<file path="src/rtl/wb_cmd_master_if.sv">
// Command, response and Wishbone signals of wb_cmd_master.
// master: the bus master's view; slave: the environment's view.
interface wb_cmd_master_if #(
    parameter int ADDR_WIDTH = 16,
    parameter int DATA_WIDTH = 32,
    parameter int SEL_WIDTH  = DATA_WIDTH / 8
);
    logic                  cmd_valid_i;
    logic                  cmd_ready_o;
    logic                  cmd_we_i;
    logic [ADDR_WIDTH-1:0] cmd_adr_i;
    logic [DATA_WIDTH-1:0] cmd_dat_i;
    logic [SEL_WIDTH-1:0]  cmd_sel_i;

    logic                  rsp_valid_o;
    logic                  rsp_ready_i;
    logic [DATA_WIDTH-1:0] rsp_dat_o;
    logic                  rsp_err_o;
    logic                  rsp_tmo_o;

    logic                  cyc_o;
    logic                  stb_o;
    logic                  we_o;
    logic [ADDR_WIDTH-1:0] adr_o;
    logic [DATA_WIDTH-1:0] dat_o;
    logic [SEL_WIDTH-1:0]  sel_o;
    logic [DATA_WIDTH-1:0] dat_i;
    logic                  ack_i;
    logic                  err_i;
    logic                  stall_i;

    modport master (
        input  cmd_valid_i, cmd_we_i, cmd_adr_i, cmd_dat_i, cmd_sel_i,
        input  rsp_ready_i, dat_i, ack_i, err_i, stall_i,
        output cmd_ready_o, rsp_valid_o, rsp_dat_o, rsp_err_o, rsp_tmo_o,
        output cyc_o, stb_o, we_o, adr_o, dat_o, sel_o
    );

    modport slave (
        output cmd_valid_i, cmd_we_i, cmd_adr_i, cmd_dat_i, cmd_sel_i,
        output rsp_ready_i, dat_i, ack_i, err_i, stall_i,
        input  cmd_ready_o, rsp_valid_o, rsp_dat_o, rsp_err_o, rsp_tmo_o,
        input  cyc_o, stb_o, we_o, adr_o, dat_o, sel_o
    );
endinterface

</file>
<file path="src/rtl/wb_cmd_master.sv">
// Pipelined Wishbone B4 master: command stream in, bus cycles out,
// one in-order response per command through a small response FIFO.
module wb_cmd_master #(
    parameter int ADDR_WIDTH = 16,
    parameter int DATA_WIDTH = 32,
    parameter int GRANULE    = 8,
    parameter int RSP_DEPTH  = 4,
    parameter int TIMEOUT    = 256
) (
    input logic             clk_i,
    input logic             rst_i,
    wb_cmd_master_if.master bus
);
    localparam int SEL_WIDTH = DATA_WIDTH / GRANULE;
    localparam int PW        = $clog2(RSP_DEPTH);
    localparam int CW        = PW + 1;
    localparam int TW        = $clog2(TIMEOUT + 1);

    typedef enum logic [1:0] {
        IDLE,
        BUS,
        FLUSH
    } state_e;

    state_e                state_q, state_d;
    logic                  cyc_q, cyc_d;
    logic                  stb_q, stb_d;
    logic                  we_q, we_d;
    logic [ADDR_WIDTH-1:0] adr_q, adr_d;
    logic [DATA_WIDTH-1:0] dat_q, dat_d;
    logic [SEL_WIDTH-1:0]  sel_q, sel_d;
    logic [CW-1:0]         out_q, out_d;
    logic [TW-1:0]         tmr_q, tmr_d;

    logic [RSP_DEPTH-1:0]  owe_q, owe_d;
    logic [PW-1:0]         owr_q, owr_d;
    logic [PW-1:0]         ord_q, ord_d;

    logic [DATA_WIDTH-1:0] mdat_q [RSP_DEPTH];
    logic [DATA_WIDTH-1:0] mdat_d [RSP_DEPTH];
    logic [RSP_DEPTH-1:0]  merr_q, merr_d;
    logic [RSP_DEPTH-1:0]  mtmo_q, mtmo_d;
    logic [PW-1:0]         wr_q, wr_d;
    logic [PW-1:0]         rd_q, rd_d;
    logic [CW-1:0]         cnt_q, cnt_d;

    logic                  ready;
    logic                  accept;
    logic                  issue;
    logic                  retire;
    logic                  pop;
    logic                  tmo_hit;
    logic                  rsp_valid;
    logic [CW:0]           inflight;
    logic                  push;
    logic                  push_err;
    logic                  push_tmo;
    logic [DATA_WIDTH-1:0] push_dat;

    // Every accepted command holds a FIFO slot until its response is popped.
    assign inflight = {1'b0, out_q} + {{CW{1'b0}}, stb_q} + {1'b0, cnt_q};
    assign ready    = ~rst_i & (state_q != FLUSH)
                    & (~stb_q | ~bus.stall_i)
                    & (inflight < (CW+1)'(RSP_DEPTH));
    assign accept   = bus.cmd_valid_i & ready;
    assign issue    = stb_q & ~bus.stall_i;
    assign retire   = (state_q == BUS) & (out_q != '0)
                    & (bus.ack_i | bus.err_i);
    assign rsp_valid = cnt_q != '0;
    assign pop      = rsp_valid & bus.rsp_ready_i;
    assign tmo_hit  = (state_q == BUS) & (out_q != '0)
                    & ~issue & ~retire
                    & (tmr_q == TW'(TIMEOUT - 1));

    always_comb begin
        state_d  = state_q;
        cyc_d    = cyc_q;
        stb_d    = stb_q;
        we_d     = we_q;
        adr_d    = adr_q;
        dat_d    = dat_q;
        sel_d    = sel_q;
        out_d    = out_q;
        tmr_d    = '0;
        owe_d    = owe_q;
        owr_d    = owr_q;
        ord_d    = ord_q;
        push     = 1'b0;
        push_err = 1'b0;
        push_tmo = 1'b0;
        push_dat = '0;

        unique case (state_q)
            IDLE: begin
                if (accept) begin
                    state_d = BUS;
                    cyc_d   = 1'b1;
                    stb_d   = 1'b1;
                    we_d    = bus.cmd_we_i;
                    adr_d   = bus.cmd_adr_i;
                    dat_d   = bus.cmd_dat_i;
                    sel_d   = bus.cmd_sel_i;
                end
            end
            BUS: begin
                if (retire) begin
                    push     = 1'b1;
                    push_err = bus.err_i;
                    push_dat = (bus.err_i | owe_q[ord_q]) ? '0 : bus.dat_i;
                    ord_d    = ord_q + PW'(1);
                end
                if (issue) begin
                    owe_d[owr_q] = we_q;
                    owr_d        = owr_q + PW'(1);
                    stb_d        = 1'b0;
                end
                if (accept) begin
                    stb_d = 1'b1;
                    we_d  = bus.cmd_we_i;
                    adr_d = bus.cmd_adr_i;
                    dat_d = bus.cmd_dat_i;
                    sel_d = bus.cmd_sel_i;
                end
                out_d = out_q + CW'(issue) - CW'(retire);
                if (!issue && !retire && out_q != '0) begin
                    tmr_d = tmr_q + TW'(1);
                end
                // Abort: pending strobe and a same-cycle accept also get error responses.
                if (tmo_hit) begin
                    state_d = FLUSH;
                    cyc_d   = 1'b0;
                    stb_d   = 1'b0;
                    out_d   = out_q + CW'(stb_q) + CW'(accept);
                    tmr_d   = '0;
                    owr_d   = '0;
                    ord_d   = '0;
                end else if (!stb_d && out_d == '0) begin
                    state_d = IDLE;
                    cyc_d   = 1'b0;
                end
            end
            FLUSH: begin
                push     = 1'b1;
                push_err = 1'b1;
                push_tmo = 1'b1;
                out_d    = out_q - CW'(1);
                if (out_q == CW'(1)) begin
                    state_d = IDLE;
                end
            end
            default: begin
                state_d = IDLE;
                cyc_d   = 1'b0;
                stb_d   = 1'b0;
            end
        endcase
    end

    always_comb begin
        mdat_d = mdat_q;
        merr_d = merr_q;
        mtmo_d = mtmo_q;
        wr_d   = wr_q;
        rd_d   = rd_q;
        if (push) begin
            mdat_d[wr_q] = push_dat;
            merr_d[wr_q] = push_err;
            mtmo_d[wr_q] = push_tmo;
            wr_d         = wr_q + PW'(1);
        end
        if (pop) begin
            rd_d = rd_q + PW'(1);
        end
        cnt_d = cnt_q + CW'(push) - CW'(pop);
    end

    always_ff @(posedge clk_i or posedge rst_i) begin
        if (rst_i) begin
            state_q <= IDLE;
            cyc_q   <= 1'b0;
            stb_q   <= 1'b0;
            we_q    <= 1'b0;
            adr_q   <= '0;
            dat_q   <= '0;
            sel_q   <= '0;
            out_q   <= '0;
            tmr_q   <= '0;
            owe_q   <= '0;
            owr_q   <= '0;
            ord_q   <= '0;
            mdat_q  <= '{default: '0};
            merr_q  <= '0;
            mtmo_q  <= '0;
            wr_q    <= '0;
            rd_q    <= '0;
            cnt_q   <= '0;
        end else begin
            state_q <= state_d;
            cyc_q   <= cyc_d;
            stb_q   <= stb_d;
            we_q    <= we_d;
            adr_q   <= adr_d;
            dat_q   <= dat_d;
            sel_q   <= sel_d;
            out_q   <= out_d;
            tmr_q   <= tmr_d;
            owe_q   <= owe_d;
            owr_q   <= owr_d;
            ord_q   <= ord_d;
            mdat_q  <= mdat_d;
            merr_q  <= merr_d;
            mtmo_q  <= mtmo_d;
            wr_q    <= wr_d;
            rd_q    <= rd_d;
            cnt_q   <= cnt_d;
        end
    end

    assign bus.cmd_ready_o = ready;
    assign bus.cyc_o       = cyc_q;
    assign bus.stb_o       = stb_q;
    assign bus.we_o        = we_q;
    assign bus.adr_o       = adr_q;
    assign bus.dat_o       = dat_q;
    assign bus.sel_o       = sel_q;
    assign bus.rsp_valid_o = rsp_valid;
    assign bus.rsp_dat_o   = rsp_valid ? mdat_q[rd_q] : '0;
    assign bus.rsp_err_o   = rsp_valid & merr_q[rd_q];
    assign bus.rsp_tmo_o   = rsp_valid & mtmo_q[rd_q];
endmodule

</file>
<file path="src/flat_wrapper.sv">
// flat-port wrapper written by rule: the top's interface ports become plain ports
module wb_cmd_master_flat 
#(
    parameter int ADDR_WIDTH = 16,
    parameter int DATA_WIDTH = 32,
    parameter int GRANULE    = 8,
    parameter int RSP_DEPTH  = 4,
    parameter int TIMEOUT    = 256
)
  (clk_i, rst_i, bus_cmd_valid_i, bus_cmd_we_i, bus_cmd_adr_i, bus_cmd_dat_i, bus_cmd_sel_i, bus_rsp_ready_i, bus_dat_i, bus_ack_i, bus_err_i, bus_stall_i, bus_cmd_ready_o, bus_rsp_valid_o, bus_rsp_dat_o, bus_rsp_err_o, bus_rsp_tmo_o, bus_cyc_o, bus_stb_o, bus_we_o, bus_adr_o, bus_dat_o, bus_sel_o);
  wb_cmd_master_if #(.ADDR_WIDTH(ADDR_WIDTH), .DATA_WIDTH(DATA_WIDTH), .SEL_WIDTH((4))) bus_i ();
  input logic clk_i;
  input logic rst_i;
  input wire logic [$bits(bus_i.cmd_valid_i)-1:0] bus_cmd_valid_i;
  input wire logic [$bits(bus_i.cmd_we_i)-1:0] bus_cmd_we_i;
  input wire logic [$bits(bus_i.cmd_adr_i)-1:0] bus_cmd_adr_i;
  input wire logic [$bits(bus_i.cmd_dat_i)-1:0] bus_cmd_dat_i;
  input wire logic [$bits(bus_i.cmd_sel_i)-1:0] bus_cmd_sel_i;
  input wire logic [$bits(bus_i.rsp_ready_i)-1:0] bus_rsp_ready_i;
  input wire logic [$bits(bus_i.dat_i)-1:0] bus_dat_i;
  input wire logic [$bits(bus_i.ack_i)-1:0] bus_ack_i;
  input wire logic [$bits(bus_i.err_i)-1:0] bus_err_i;
  input wire logic [$bits(bus_i.stall_i)-1:0] bus_stall_i;
  output wire logic [$bits(bus_i.cmd_ready_o)-1:0] bus_cmd_ready_o;
  output wire logic [$bits(bus_i.rsp_valid_o)-1:0] bus_rsp_valid_o;
  output wire logic [$bits(bus_i.rsp_dat_o)-1:0] bus_rsp_dat_o;
  output wire logic [$bits(bus_i.rsp_err_o)-1:0] bus_rsp_err_o;
  output wire logic [$bits(bus_i.rsp_tmo_o)-1:0] bus_rsp_tmo_o;
  output wire logic [$bits(bus_i.cyc_o)-1:0] bus_cyc_o;
  output wire logic [$bits(bus_i.stb_o)-1:0] bus_stb_o;
  output wire logic [$bits(bus_i.we_o)-1:0] bus_we_o;
  output wire logic [$bits(bus_i.adr_o)-1:0] bus_adr_o;
  output wire logic [$bits(bus_i.dat_o)-1:0] bus_dat_o;
  output wire logic [$bits(bus_i.sel_o)-1:0] bus_sel_o;
  assign bus_i.cmd_valid_i = bus_cmd_valid_i;
  assign bus_i.cmd_we_i = bus_cmd_we_i;
  assign bus_i.cmd_adr_i = bus_cmd_adr_i;
  assign bus_i.cmd_dat_i = bus_cmd_dat_i;
  assign bus_i.cmd_sel_i = bus_cmd_sel_i;
  assign bus_i.rsp_ready_i = bus_rsp_ready_i;
  assign bus_i.dat_i = bus_dat_i;
  assign bus_i.ack_i = bus_ack_i;
  assign bus_i.err_i = bus_err_i;
  assign bus_i.stall_i = bus_stall_i;
  assign bus_cmd_ready_o = bus_i.cmd_ready_o;
  assign bus_rsp_valid_o = bus_i.rsp_valid_o;
  assign bus_rsp_dat_o = bus_i.rsp_dat_o;
  assign bus_rsp_err_o = bus_i.rsp_err_o;
  assign bus_rsp_tmo_o = bus_i.rsp_tmo_o;
  assign bus_cyc_o = bus_i.cyc_o;
  assign bus_stb_o = bus_i.stb_o;
  assign bus_we_o = bus_i.we_o;
  assign bus_adr_o = bus_i.adr_o;
  assign bus_dat_o = bus_i.dat_o;
  assign bus_sel_o = bus_i.sel_o;
  wb_cmd_master #(.ADDR_WIDTH(ADDR_WIDTH), .DATA_WIDTH(DATA_WIDTH), .GRANULE(GRANULE), .RSP_DEPTH(RSP_DEPTH), .TIMEOUT(TIMEOUT)) u_core (.clk_i(clk_i), .rst_i(rst_i), .bus(bus_i));
endmodule
</file>
<file path="config.mk">
export PLATFORM = ihp-sg13g2
export DESIGN_NAME = wb_cmd_master_flat
export DESIGN_NICKNAME = d
export VERILOG_FILES = /design/src/rtl/wb_cmd_master_if.sv /design/src/rtl/wb_cmd_master.sv /design/src/flat_wrapper.sv
export SDC_FILE = /design/constraint.sdc
export NUM_CORES = 1
export LEC_CHECK = 0
export BUFFER_PORTS_ARGS = -buffer_cell sg13g2_buf_2
export CAP_MARGIN = 30
export CORE_MARGIN = 24
export CORE_UTILIZATION = 40
export DETAILED_ROUTE_END_ITERATION = 8
export GPL_ROUTABILITY_DRIVEN = 0
export MAX_ROUTING_LAYER = Metal4
export PLACE_DENSITY = 0.6
export REMOVE_ABC_BUFFERS = 1
export SLEW_MARGIN = 5
export SYNTH_ARGS = -nofsm -noshare
export SYNTH_HDL_FRONTEND = slang
export SYNTH_SLANG_ARGS = --single-unit
</file>
<file path="constraint.sdc">
create_clock -name clk_i -period 10 [get_ports clk_i]
set_clock_uncertainty 0.1 [all_clocks]
set_input_delay 1 -clock clk_i [delete_from_list [all_inputs] [get_ports clk_i]]
set_output_delay 1 -clock clk_i [all_outputs]
set_load 0.005 [all_outputs]
</file>
---- Yosys cells after proc, flatten, opt, wreduce, memory -nomap -nowiden ----
Index checks and enable logic that the tools add are counted.
storage, ports and cells
  register bits ........................... 220
  input port bits ......................... 92
  output and inout port bits .............. 91
  logic and storage cells ................. 152
cells by class
  add/sub/neg operators ................... 14
  order comparisons ....................... 10
  equal/unequal tests ..................... 8
  mux-type cells .......................... 51
  bitwise logic cells ..................... 24
  reduce and logical (&&, ||, !) cells .... 24
operators by type and width
  kind                                                                           count
  32-bit 2-to-1 mux                                                              7
  128-bit bitwise mux                                                            1
  32-bit binary-select mux with 2-bit select                                     1
  32-bit demux with 2-bit select                                                 1
  9-bit 2-to-1 mux                                                               3
  2-bit 2-to-1 mux                                                               8
  1-bit 2-to-1 mux                                                               15
  1-bit bitwise AND                                                              13
  3-bit by 1-bit adder with 3-bit output                                         4
  4-bit bitwise mux                                                              3
  2-bit by 3-bit less-than comparator with 1-bit output (second input constant)  4
  2-bit AND reduction                                                            5
  9-bit by 1-bit adder with 9-bit output (second input constant)                 1
  9-bit by 8-bit == test with 1-bit output (second input constant)               1
  2-bit by 1-bit adder with 2-bit output (second input constant)                 4
  1-bit binary-select mux with 2-bit select                                      3
  3-bit >= comparator (second input constant)                                    2
  1-bit logical AND                                                              6
  1-bit NOT                                                                      6
  2-bit NOT with 3-bit output                                                    2
  1-bit case mux with 3 select lines                                             2
  2-bit case mux with 3 select lines                                             1
  3-bit case mux with 2 select lines                                             1
  3-bit AND reduction                                                            2
  other kinds (23)                                                               35

---- Logic depth before layout (Yosys ltp) ----
Gate-level depths: netlist (run 1).
  depth in word-level cells ............... 12
  mapped depth ............................ 10
  mapped depth without buffers ............ 6

---- Worst setup path before layout (run 1) ----
Ideal clock, no wire load.
  path kind ............................... input to output
  start point ............................. in bus_stall_i
  end point ............................... out bus_cmd_ready_o
  arrival ................................. 1.264 ns
  data required time ...................... 8.900 ns
  path slack .............................. 7.636 ns
  cell stages on the path ................. 3
  path buffers ............................ 1
  cells stage by stage .................... and2_1 > buf_1 > nor3_1
between the ends
  longest elaborated chain between the ends .. 4
ends and longest elaborated chain
  element            line                 RTL
  start, declared    flat_wrapper.sv:23   input wire logic [$bits(bus_i.stall_i)-1:0] bus_stall_i;
  1-bit NOT          wb_cmd_master.sv:63  & (~stb_q | ~bus.stall_i)
  1-bit OR           wb_cmd_master.sv:63
  1-bit bitwise AND  wb_cmd_master.sv:63
  1-bit bitwise AND  wb_cmd_master.sv:64  & (inflight < (CW+1)'(RSP_DEPTH));
  end, declared      flat_wrapper.sv:24   output wire logic [$bits(bus_i.cmd_ready_o)-1:0] bus_cmd_ready_o;
Every way passes these cells.

---- Worst setup path after layout (run 1) ----
  start point ............................. reg u_core.rd_q[0]
  end point ............................... out bus_rsp_dat_o[8]
between the ends
  longest elaborated chain between the ends .. 5
ends and longest elaborated chain
  element                                               line                  RTL
  start, declared                                       wb_cmd_master.sv:44   logic [PW-1:0] rd_q, rd_d;
  start signal, assigned                                wb_cmd_master.sv:214  rd_q <= rd_d;
  2-bit NOT with 3-bit output (implied by the code)     wb_cmd_master.sv:227  assign bus.rsp_dat_o = rsp_valid ? mdat_q[rd_q] : '0;
  32-bit binary-select mux with 2-bit select            wb_cmd_master.sv:227
  32-bit 2-to-1 mux (implied by the code) (2 in a row)  wb_cmd_master.sv:227
  32-bit 2-to-1 mux                                     wb_cmd_master.sv:227
  end, declared                                         flat_wrapper.sv:26    output wire logic [$bits(bus_i.rsp_dat_o)-1:0] bus_rsp_dat_o;
Every way passes these cells. The select of a mux whose other input is x is not followed.

==> results.py, run 1 <==
metrics = {
    "run_status": {
        "status": "finished clean",
    },
    "setup_path": {
        "critPathCaptureType": "output pin",
        "worst_r2r_endpoint": "u_core.mdat_q[104]$_DFFE_PP0P_",
        "required_ns": 8.90,
        "critical-path-max-stage-delay_ns": 0.41,
        "crit_arrival_ns": 2.09,
        "ff2ff_setup_slack_ns": 7.61,
        "reg2reg_depth": 9,
        "r2r_start": "u_core.state_q[0]$_DFFE_PP0P_",
        "slowest_stage": "buf_1",
        "start_kind": "register",
        "path_common_cell": "buf_1",
        "critPathBufInv": 4,
        "critical_path_class": "reg2out",
        "cp_top_family": "buffers and inverters",
        "cp_max_fo": 8,
        "crit_chain": "buf_1 > buf_1 > buf_1 > mux4_1 > and2_1 > buf_2",
    },
    "floorplan": {
        "dieArea_um2": 70400,
        "die_h_um": 265,
        "initial_utilization_pct": 41.1,
        "rows": 56,
        "nWellTaps": 0,
        "fp.dieW_um": 265,
        "design.core.area_um2": 45900,
        "io_pins": 183,
    },
    "detailed_routing": {
        "post-route-drc-count": 0,
        "wirelength_um": 35800,
        "firstDrtPassIters": 4,
        "wl_per_cell_um": 32.2,
        "vias": 6903,
        "avgViaCountPerCell": 6.21,
        "drt_iter0_markers": 278,
        "detail-route-antenna-nets": 0,
    },
    "layout": {
        "syn2layout_area_growth_pct": 15.7,
        "finalNonFillerCells": 1112,
        "insertedDiodeCount": 0,
        "drive_above_1_share_pct": 20.3,
        "mostFrequentLayoutCells": "dfrbpq_1, buf_2, mux2_1, nand2_1, buf_1",
        "mostFrequentLayoutCell": "dfrbpq_1",
        "n_fill_cell": 2602,
        "design_area_um2": 21900,
        "fin_nets": 1205,
    },
    "sta": {
        "post-route-min-period_ns": 3.19,
        "setup_tns_ns": 0,
        "post-route-period-util_pct": 31.9,
        "setup_viol": 0,
        "worst_slack_ns": 6.81,
        "worstMarginPinSlew_ns": 0.562,
        "relSlewSlack_pct": 77.6,
        "rsz0062_at_grt": "false",
        "max_freq_ghz": 0.313,
        "maxSlewViolCount": 0,
        "final_hold_viol_count": 0,
        "drv_fanout": 0,
        "holdWs_ns": 0.175,
    },
    "power": {
        "power.density_nw_per_um2": 141,
        "internal_power_uw": 2430,
        "p_clk_share_pct": 22.3,
        "power_frac_seq_pct": 53.6,
        "swShare_pct": 21.2,
        "ir_worst_vdd_v": 0.00257,
        "power_switching_uw": 652,
        "combPwrFrac_pct": 24.1,
        "total_leakage_power_uw": 1.64,
    },
    "placement": {
        "dp.cells": 1078,
        "hpwl_um": 28200,
        "numPortBuffers": 182,
        "dpl_cell_area_um2": 20500,
        "place_ws_ns": 6.94,
    },
    "global_route": {
        "gr-total-overflow": 0,
        "grt_pass1_wl_um": 54200,
        "antenna_found_initial": 0,
        "grt_start_max_net_pins": 9,
        "grt_usage_pct": 9.18,
        "grt_pass1_vias": 7739,
    },
    "synthesis": {
        "syn_area_per_cell_um2": 21.9,
        "ys.flop_type": "dfrbpq_1",
        "ys_seq_area_share_pct": 57.1,
        "ys_ff_latch": 220,
        "syn_area_um2": 18900,
        "synthCells": 861,
        "yosys_warnings": 1,
        "yosysUniqueCellTypes": 36,
    },
    "cts": {
        "cts.clk_slew.worst_paths_ns": 0.03,
        "clock-sinks": 220,
        "post_cts_resized": 0,
        "root_buffer": "buf_8",
        "cts_made_buffers": 33,
        "cts_max_path_buffers": 3,
        "worstSkewPairLatency_ns": 0.30,
        "htree_levels": 2,
        "cts_setup_buffers": 0,
        "cts_tree": "done",
        "hold_buffers": 0,
    },
    "worst_hold_path": {
        "min_from": "u_core.tmr_q[8]$_DFF_PP0_",
        "hold_depth": 2,
        "min_to": "u_core.tmr_q[8]$_DFF_PP0_",
        "hp-class": "reg2reg",
    },
    "flow_run": {
        "maxCapViolCount": 0,
    },
}
==> worst max path at each step <==
stage                                                 end  cells past startpoint                  startpoint  slack, ns
after floorplan           u_core.bus.adr_o[0]$_DFFE_PP0P_                      1                       rst_i       4.97
after global placement      u_core.mdat_q[40]$_DFFE_PP0P_                     10                   bus_err_i       7.01
after detailed placement    u_core.mdat_q[71]$_DFFE_PP0P_                     10                   bus_err_i       6.94
after CTS                                bus_rsp_dat_o[5]                      6  u_core.rd_q[0]$_DFFE_PP0P_       6.74
after global routing                     bus_rsp_dat_o[5]                      6  u_core.rd_q[0]$_DFFE_PP0P_       6.64
final                                    bus_rsp_dat_o[8]                      6  u_core.rd_q[0]$_DFFE_PP0P_       6.81
==> cells by family (layout without fill, tap and decap cells) <==
group                  count (synthesis)  after routing  synth area share, %
AND/OR/NAND/NOR                      280            280                 12.5
flip-flops                           220            220                 57.1
multiplexers                         161            161                 19.2
AO/OA/AOI/OAI                        105            105                 5.26
buffers and inverters                 78            329                 4.65
XOR/XNOR                              17             17                 1.31
==> sequential cells by signal, indices dropped and copies added, names as in the netlist, 3 cells and up <==
register and flops:
u_core.mdat_q 128, u_core.bus.adr_o 16, u_core.merr_q 4, u_core.owe_q 4, u_core.bus.dat_o 32, u_core.mtmo_q 4, u_core.out_q 3, u_core.tmr_q 9
u_core.cnt_q 3, u_core.bus.sel_o 4
==> metal layers <==
metal | routed length (µm) | GRT usage [%] | vias up
Metal4 | 241 | 0 | 0
Metal5 | 0 | - | -
Metal3 | 18300 | 12.3 | 40
Metal1 | - | - | 3698
Metal2 | 17300 | 14.5 | 3165
==> power groups by stage <==
stage                     Clock [µW]  Sequential, µW  Combinational, µW
final                            689            1650                743
after global routing             729            1680                809
after CTS                        698            1650                753
after detailed placement           0            1660                756
after global placement             0            1660                749
after floorplan                    0            1690                504
==> synthesized netlist by cell type, types with 5 or more instances <==
library cell / instances / area [µm²]
nor2_1: 30 / 218
mux2_1: 125 / 2270
buf_4: 8 / 116
o21ai_1: 83 / 753
xnor2_1: 13 / 189
inv_1: 11 / 59.9
buf_1: 24 / 174
nand2b_1: 7 / 63.5
and2_1: 71 / 644
nand4_1: 5 / 54.4
nand3_1: 8 / 72.6
buf_2: 22 / 200
dfrbpq_1: 220 / 10800
a21oi_1: 13 / 118
buf_8: 12 / 283
nand2_1: 120 / 871
mux4_1: 35 / 1330
nor3_1: 14 / 127
==> metrics by stage <==
| stage | power [µW] | utilization [%] |
|---|---|---|
| 2_1_floorplan | 2190 | - |
| 3_3_place_gp | 2410 | 44.5 |
| 3_5_place_dp | 2420 | 44.5 |
| 4_1_cts | 3110 | 47.6 |
| 5_1_grt | 3210 | 47.6 |
| 6_report | 3080 | 47.6 |
==> cell type report <==
class	count	area (µm²)	area share, %
multi-input cells	563	7230	33.1
flip-flops and latches	220	10800	49.3
repair buffers	284	2390	10.9
clock buffers	33	1390	6.35
inverters	11	59.9	0.274
clock inverters	1	10.9	0.0498
==> worst min-delay path: stages, from the launching register on <==
cell      delay [ns]
dfrbpq_1        0.17
inv_1           0.03
nor3_1          0.03
(Power assumes the default switching activity.)
==> run 2, diff against run 1 <==
- clock period: 10 -> 3.2 ns (I/O delays scaled with it)
==> results.py, run 2 (same netlist as run 1, synthesis figures left out) <==
metrics = {
    "cts": {
        "hold_buffers": 0,
        "root_buffer": "buf_8",
        "htree_levels": 2,
        "clock-sinks": 220,
        "worstSkewPairLatency_ns": 0.30,
        "cts_setup_buffers": 0,
        "cts_made_buffers": 33,
        "cts_tree": "done",
        "post_cts_resized": 0,
        "cts_max_path_buffers": 3,
        "cts.clk_slew.worst_paths_ns": 0.03,
    },
    "worst_hold_path": {
        "hp-class": "in2reg",
        "hold_depth": 2,
        "min_from": "bus_cmd_dat_i[0]",
        "min_to": "u_core.bus.dat_o[0]$_DFFE_PP0P_",
    },
    "setup_path": {
        "critical_path_class": "reg2reg",
        "ff2ff_setup_slack_ns": 1.01,
        "critPathCaptureType": "register",
        "cp-startpoint": "u_core.state_q[0]$_DFFE_PP0P_",
        "critical-path-max-stage-delay_ns": 0.65,
        "crit_arrival_ns": 2.25,
        "r2r_start": "u_core.state_q[0]$_DFFE_PP0P_",
        "crit_chain": "nor2b_1 > nand3b_1 > nor3_1 > buf_8 > buf_1 > nand2_1 > o21ai_1",
        "reg2reg_depth": 7,
        "slowest_stage": "nor3_1",
        "start_kind": "register",
        "cp_top_family": "simple AND/OR/NAND/NOR gates",
        "cp_max_fo": 8,
        "worst_r2r_endpoint": "u_core.mdat_q[37]$_DFFE_PP0P_",
        "critPathBufInv": 2,
        "required_ns": 3.26,
    },
    "detailed_routing": {
        "firstDrtPassIters": 4,
        "avgViaCountPerCell": 6.10,
        "vias": 6852,
        "detail-route-antenna-nets": 0,
        "wirelength_um": 36400,
        "drt_iter0_markers": 254,
        "wl_per_cell_um": 32.4,
        "post-route-drc-count": 0,
    },
    "floorplan": {
        "nWellTaps": 0,
        "io_pins": 183,
        "rows": 56,
        "fp.dieW_um": 265,
        "dieArea_um2": 70400,
        "die_h_um": 265,
        "design.core.area_um2": 45900,
        "initial_utilization_pct": 41.1,
    },
    "global_route": {
        "antenna_found_initial": 0,
        "gr-total-overflow": 0,
        "grt_usage_pct": 9.38,
        "grt_pass1_vias": 7870,
        "grt_start_max_net_pins": 9,
        "grt_pass1_wl_um": 55400,
    },
    "power": {
        "internal_power_uw": 7600,
        "power_switching_uw": 2040,
        "swShare_pct": 21.2,
        "ir_worst_vdd_v": 0.00589,
        "p_clk_share_pct": 22.2,
        "power.density_nw_per_um2": 439,
        "total_leakage_power_uw": 1.64,
        "power_frac_seq_pct": 53.5,
        "combPwrFrac_pct": 24.3,
    },
    "layout": {
        "register_area_um2": 10800,
        "n_fill_cell": 2580,
        "mostFrequentLayoutCell": "dfrbpq_1",
        "multi_input_area_um2": 7230,
        "insertedDiodeCount": 0,
        "top_register": "u_core.mdat_q",
        "largest_register_ffs": 128,
        "fin_nets": 1216,
        "mostFrequentLayoutCells": "dfrbpq_1, buf_2, mux2_1, nand2_1, buf_1",
        "syn2layout_area_growth_pct": 16.3,
        "finalNonFillerCells": 1123,
        "drive_above_1_share_pct": 20.5,
        "utilization_pct": 47.8,
    },
    "sta": {
        "drv_fanout": 0,
        "post-route-period-util_pct": 68.5,
        "max_freq_ghz": 0.456,
        "setup_viol": 0,
        "maxSlewViolCount": 0,
        "worstMarginPinSlew_ns": 0.761,
        "final_hold_viol_count": 0,
        "rsz0062_at_grt": "false",
        "relSlewSlack_pct": 69.6,
        "post-route-min-period_ns": 2.19,
    },
    "run_status": {
        "status": "finished clean",
    },
    "placement": {
        "dp.cells": 1089,
        "hpwl_um": 29000,
        "numPortBuffers": 182,
    },
    "flow_run": {
        "maxCapViolCount": 0,
    },
}
[run 2: metrics by stage]
stage / area (µm²) / TNS [ns] / total power, µW / hold WS, ns / setup WS [ns]
final: 22000 / 0 / 9640 / 0.111 / 1.01
after CTS: 22000 / 0 / 9720 / 0.0840 / 0.965
after global placement: 20600 / 0 / 7550 / 0.171 / 1.01
after detailed placement: 20600 / 0 / 7580 / 0.174 / 0.914
after floorplan: 18100 / -253.48 / 6840 / 0.155 / -1.15
after global routing: 22000 / 0 / 10100 / 0.0813 / 0.797
[run 2: worst max-delay path by stage]
stage / to / slack [ns] / depth (start not counted)
after global routing: u_core.mdat_q[37]$_DFFE_PP0P_ / 0.80 / 7
after CTS: u_core.mdat_q[118]$_DFFE_PP0P_ / 0.97 / 6
after detailed placement: u_core.mdat_q[37]$_DFFE_PP0P_ / 0.91 / 8
after global placement: u_core.mdat_q[104]$_DFFE_PP0P_ / 1.01 / 6
final: u_core.mdat_q[37]$_DFFE_PP0P_ / 1.01 / 7
after floorplan: u_core.bus.adr_o[0]$_DFFE_PP0P_ / -1.15 / 1
[run 2: routing by layer]
| metal | vias to the layer above | wire length, µm | track usage (%) |
|---|---|---|---|
| Metal5 | - | 0 | - |
| Metal4 | 0 | 188 | 0 |
| Metal3 | 39 | 18800 | 12.7 |
| Metal2 | 3100 | 17400 | 14.6 |
| Metal1 | 3713 | - | - |
[run 2: layout make-up]
type | instances | area share [%]
flip-flops and latches | 220 | 49.1
clock buffers | 33 | 6.32
multi-input cells | 563 | 32.9
inverters | 11 | 0.273
repair buffers | 295 | 11.4
clock inverters | 1 | 0.0496
[run 2: power by group through the flow]
stage / sequential, µW / clock (µW) / combinational, µW
after floorplan: 5270 / 0 / 1570
after global placement: 5200 / 0 / 2360
after detailed placement: 5200 / 0 / 2380
after CTS: 5170 / 2170 / 2380
after global routing: 5240 / 2270 / 2550
final: 5160 / 2140 / 2340
==> run 3, diff against run 2 <==
- PLACE_DENSITY: 0.6 -> 0.62
- clock period: 3.2 -> 1.82 ns (I/O delays scaled with it)
==> results.py, run 3 (same netlist as run 1, synthesis figures left out) <==
metrics = {
    "run_status": {
        "status": "finished clean",
    },
    "global_route": {
        "grt_pass1_wl_um": 58900,
        "grt_start_max_net_pins": 9,
        "antenna_found_initial": 0,
        "metal2_usage_pct": 16.4,
        "grt_pass1_vias": 8240,
        "use_metal4_pct": 0,
        "grt-busiest-layer": "Metal2",
        "grt_usage_pct": 9.99,
        "gr-total-overflow": 0,
        "grt_use_metal3_pct": 12.8,
    },
    "sta": {
        "setup_tns_ns": 0,
        "setup_viol": 0,
        "worst_slack_ns": 0.159,
        "relSlewSlack_pct": 88.5,
        "drv_fanout": 0,
        "holdWs_ns": 0.0762,
        "max_freq_ghz": 0.602,
        "post-route-period-util_pct": 91.3,
        "worstMarginPinSlew_ns": 0.290,
        "maxSlewViolCount": 0,
        "rsz0062_at_grt": "false",
        "post-route-min-period_ns": 1.66,
        "final_hold_viol_count": 0,
    },
    "setup_path": {
        "crit_arrival_ns": 1.74,
        "crit_chain": "nand2b_2 > nand4_1 > nor3_2 > nor2b_2 > buf_8 > buf_8 > buf_2 > mux2_1",
        "cp-startpoint": "u_core.state_q[0]$_DFFE_PP0P_",
        "critical-path-max-stage-delay_ns": 0.24,
        "reg2reg_depth": 8,
        "crit_path_end": "u_core.bus.adr_o[13]$_DFFE_PP0P_",
        "cp_max_fo": 8,
        "critPathBufInv": 3,
        "path_common_cell": "buf_8",
        "ff2ff_setup_slack_ns": 0.16,
        "critPathCaptureType": "register",
        "critical_path_class": "reg2reg",
        "worst_r2r_endpoint": "u_core.bus.adr_o[13]$_DFFE_PP0P_",
        "start_kind": "register",
        "slowest_stage": "dfrbpq_1",
        "required_ns": 1.90,
        "cp.depth": 8,
        "cp_top_family": "simple AND/OR/NAND/NOR gates",
        "r2r_start": "u_core.state_q[0]$_DFFE_PP0P_",
    },
    "power": {
        "ir_worst_vdd_v": 0.0147,
        "total_leakage_power_uw": 1.57,
        "power.density_nw_per_um2": 728,
        "power_uw": 17300,
    },
    "cts": {
        "cts_made_buffers": 33,
        "clock-sinks": 220,
        "htree_levels": 2,
        "cts_tree": "done",
        "cts_max_path_buffers": 3,
        "root_buffer": "buf_8",
        "worstSkewPairLatency_ns": 0.30,
        "cts.clk_slew.worst_paths_ns": 0.03,
    },
    "floorplan": {
        "dieArea_um2": 70400,
        "design.core.area_um2": 45900,
        "initial_utilization_pct": 41.1,
        "die_h_um": 265,
        "io_pins": 183,
        "rows": 56,
        "fp.dieW_um": 265,
        "nWellTaps": 0,
    },
    "layout": {
        "top_register": "u_core.mdat_q",
        "drive_above_1_share_pct": 21.3,
        "mostFrequentLayoutCells": "dfrbpq_1, buf_2, mux2_1, nand2_1, buf_1",
        "utilization_pct": 51.8,
        "insertedDiodeCount": 0,
        "largest_register_ffs": 128,
        "fin_nets": 1332,
        "mostFrequentLayoutCell": "dfrbpq_1",
        "n_fill_cell": 2431,
        "syn2layout_area_growth_pct": 26.0,
    },
    "detailed_routing": {
        "wl_per_cell_um": 31.5,
        "wirelength_um": 39100,
        "vias": 7540,
        "post-route-drc-count": 0,
        "avgViaCountPerCell": 6.09,
        "drt_iter0_markers": 299,
        "detail-route-antenna-nets": 0,
        "firstDrtPassIters": 4,
    },
    "flow_run": {
        "maxCapViolCount": 0,
    },
    "placement": {
        "numPortBuffers": 182,
        "place_ws_ns": 0.0502,
        "hpwl_um": 28900,
    },
    "worst_hold_path": {
        "hp-class": "in2reg",
    },
}
run 3: cell types whose count changed in the layout (fill, tap and decap cells not counted):
cell	delta
dlygate4sd3_1	+86
buf_2	+22
buf_4	+2
buf_1	-4
buf_8	+10
run 3: repair_timing:
action                                  in CTS  in global routing
setup buffers                                0                  4
resized for setup                            0                  1
hold buffers                                86                  0
endpoints found under the setup margin       0                  8
endpoints found under the hold margin      116                  0
run 3: worst min path at each step:
stage | startpoint | endpoint | slack [ns] | depth (start not counted)
floorplan | u_core.tmr_q[8]$_DFF_PP0_ | u_core.tmr_q[8]$_DFF_PP0_ | 0.16 | 2
global placement | u_core.mdat_q[55]$_DFFE_PP0P_ | u_core.mdat_q[55]$_DFFE_PP0P_ | 0.17 | 2
detailed placement | u_core.mdat_q[45]$_DFFE_PP0P_ | u_core.mdat_q[45]$_DFFE_PP0P_ | 0.18 | 2
CTS | bus_ack_i | u_core.tmr_q[8]$_DFF_PP0_ | 0.05 | 4
global route | bus_ack_i | u_core.tmr_q[8]$_DFF_PP0_ | 0.07 | 4
finish | bus_ack_i | u_core.tmr_q[8]$_DFF_PP0_ | 0.08 | 4
run 3: final cells by class:
type                    count  area [µm²]  area share [%]
flip-flops and latches    220       10800            45.3
multi-input cells         563        7230            30.4
repair buffers            411        4330            18.2
clock buffers              33        1390            5.83
inverters                  11        59.9           0.252
clock inverters             1        10.9          0.0457
run 3: layer usage:
layer   vias up  wire, µm
Metal5        -         0
Metal4        0       364
Metal3       88     19400
Metal2     3492     19300
Metal1     3960         -
run 3: tightest hold or removal path, cell delays in order:
cell and delay (ns):
buf_2 0.06, nor2_1 0.09, nand3_1 0.07, nor3_1 0.04
run 3: power by group:
part / total, µW / switching, µW / internal (µW)
Sequential: 9080 / 559 / 8520
Clock: 3790 / 1360 / 2430
Combinational: 4460 / 1810 / 2650
run 3: metrics by stage:
stage	instances	instance area (µm²)
finish	1239	23800
global route	1239	23800
CTS	1235	23800
detailed placement	1115	21000
global placement	1114	21000
floorplan	794	18100
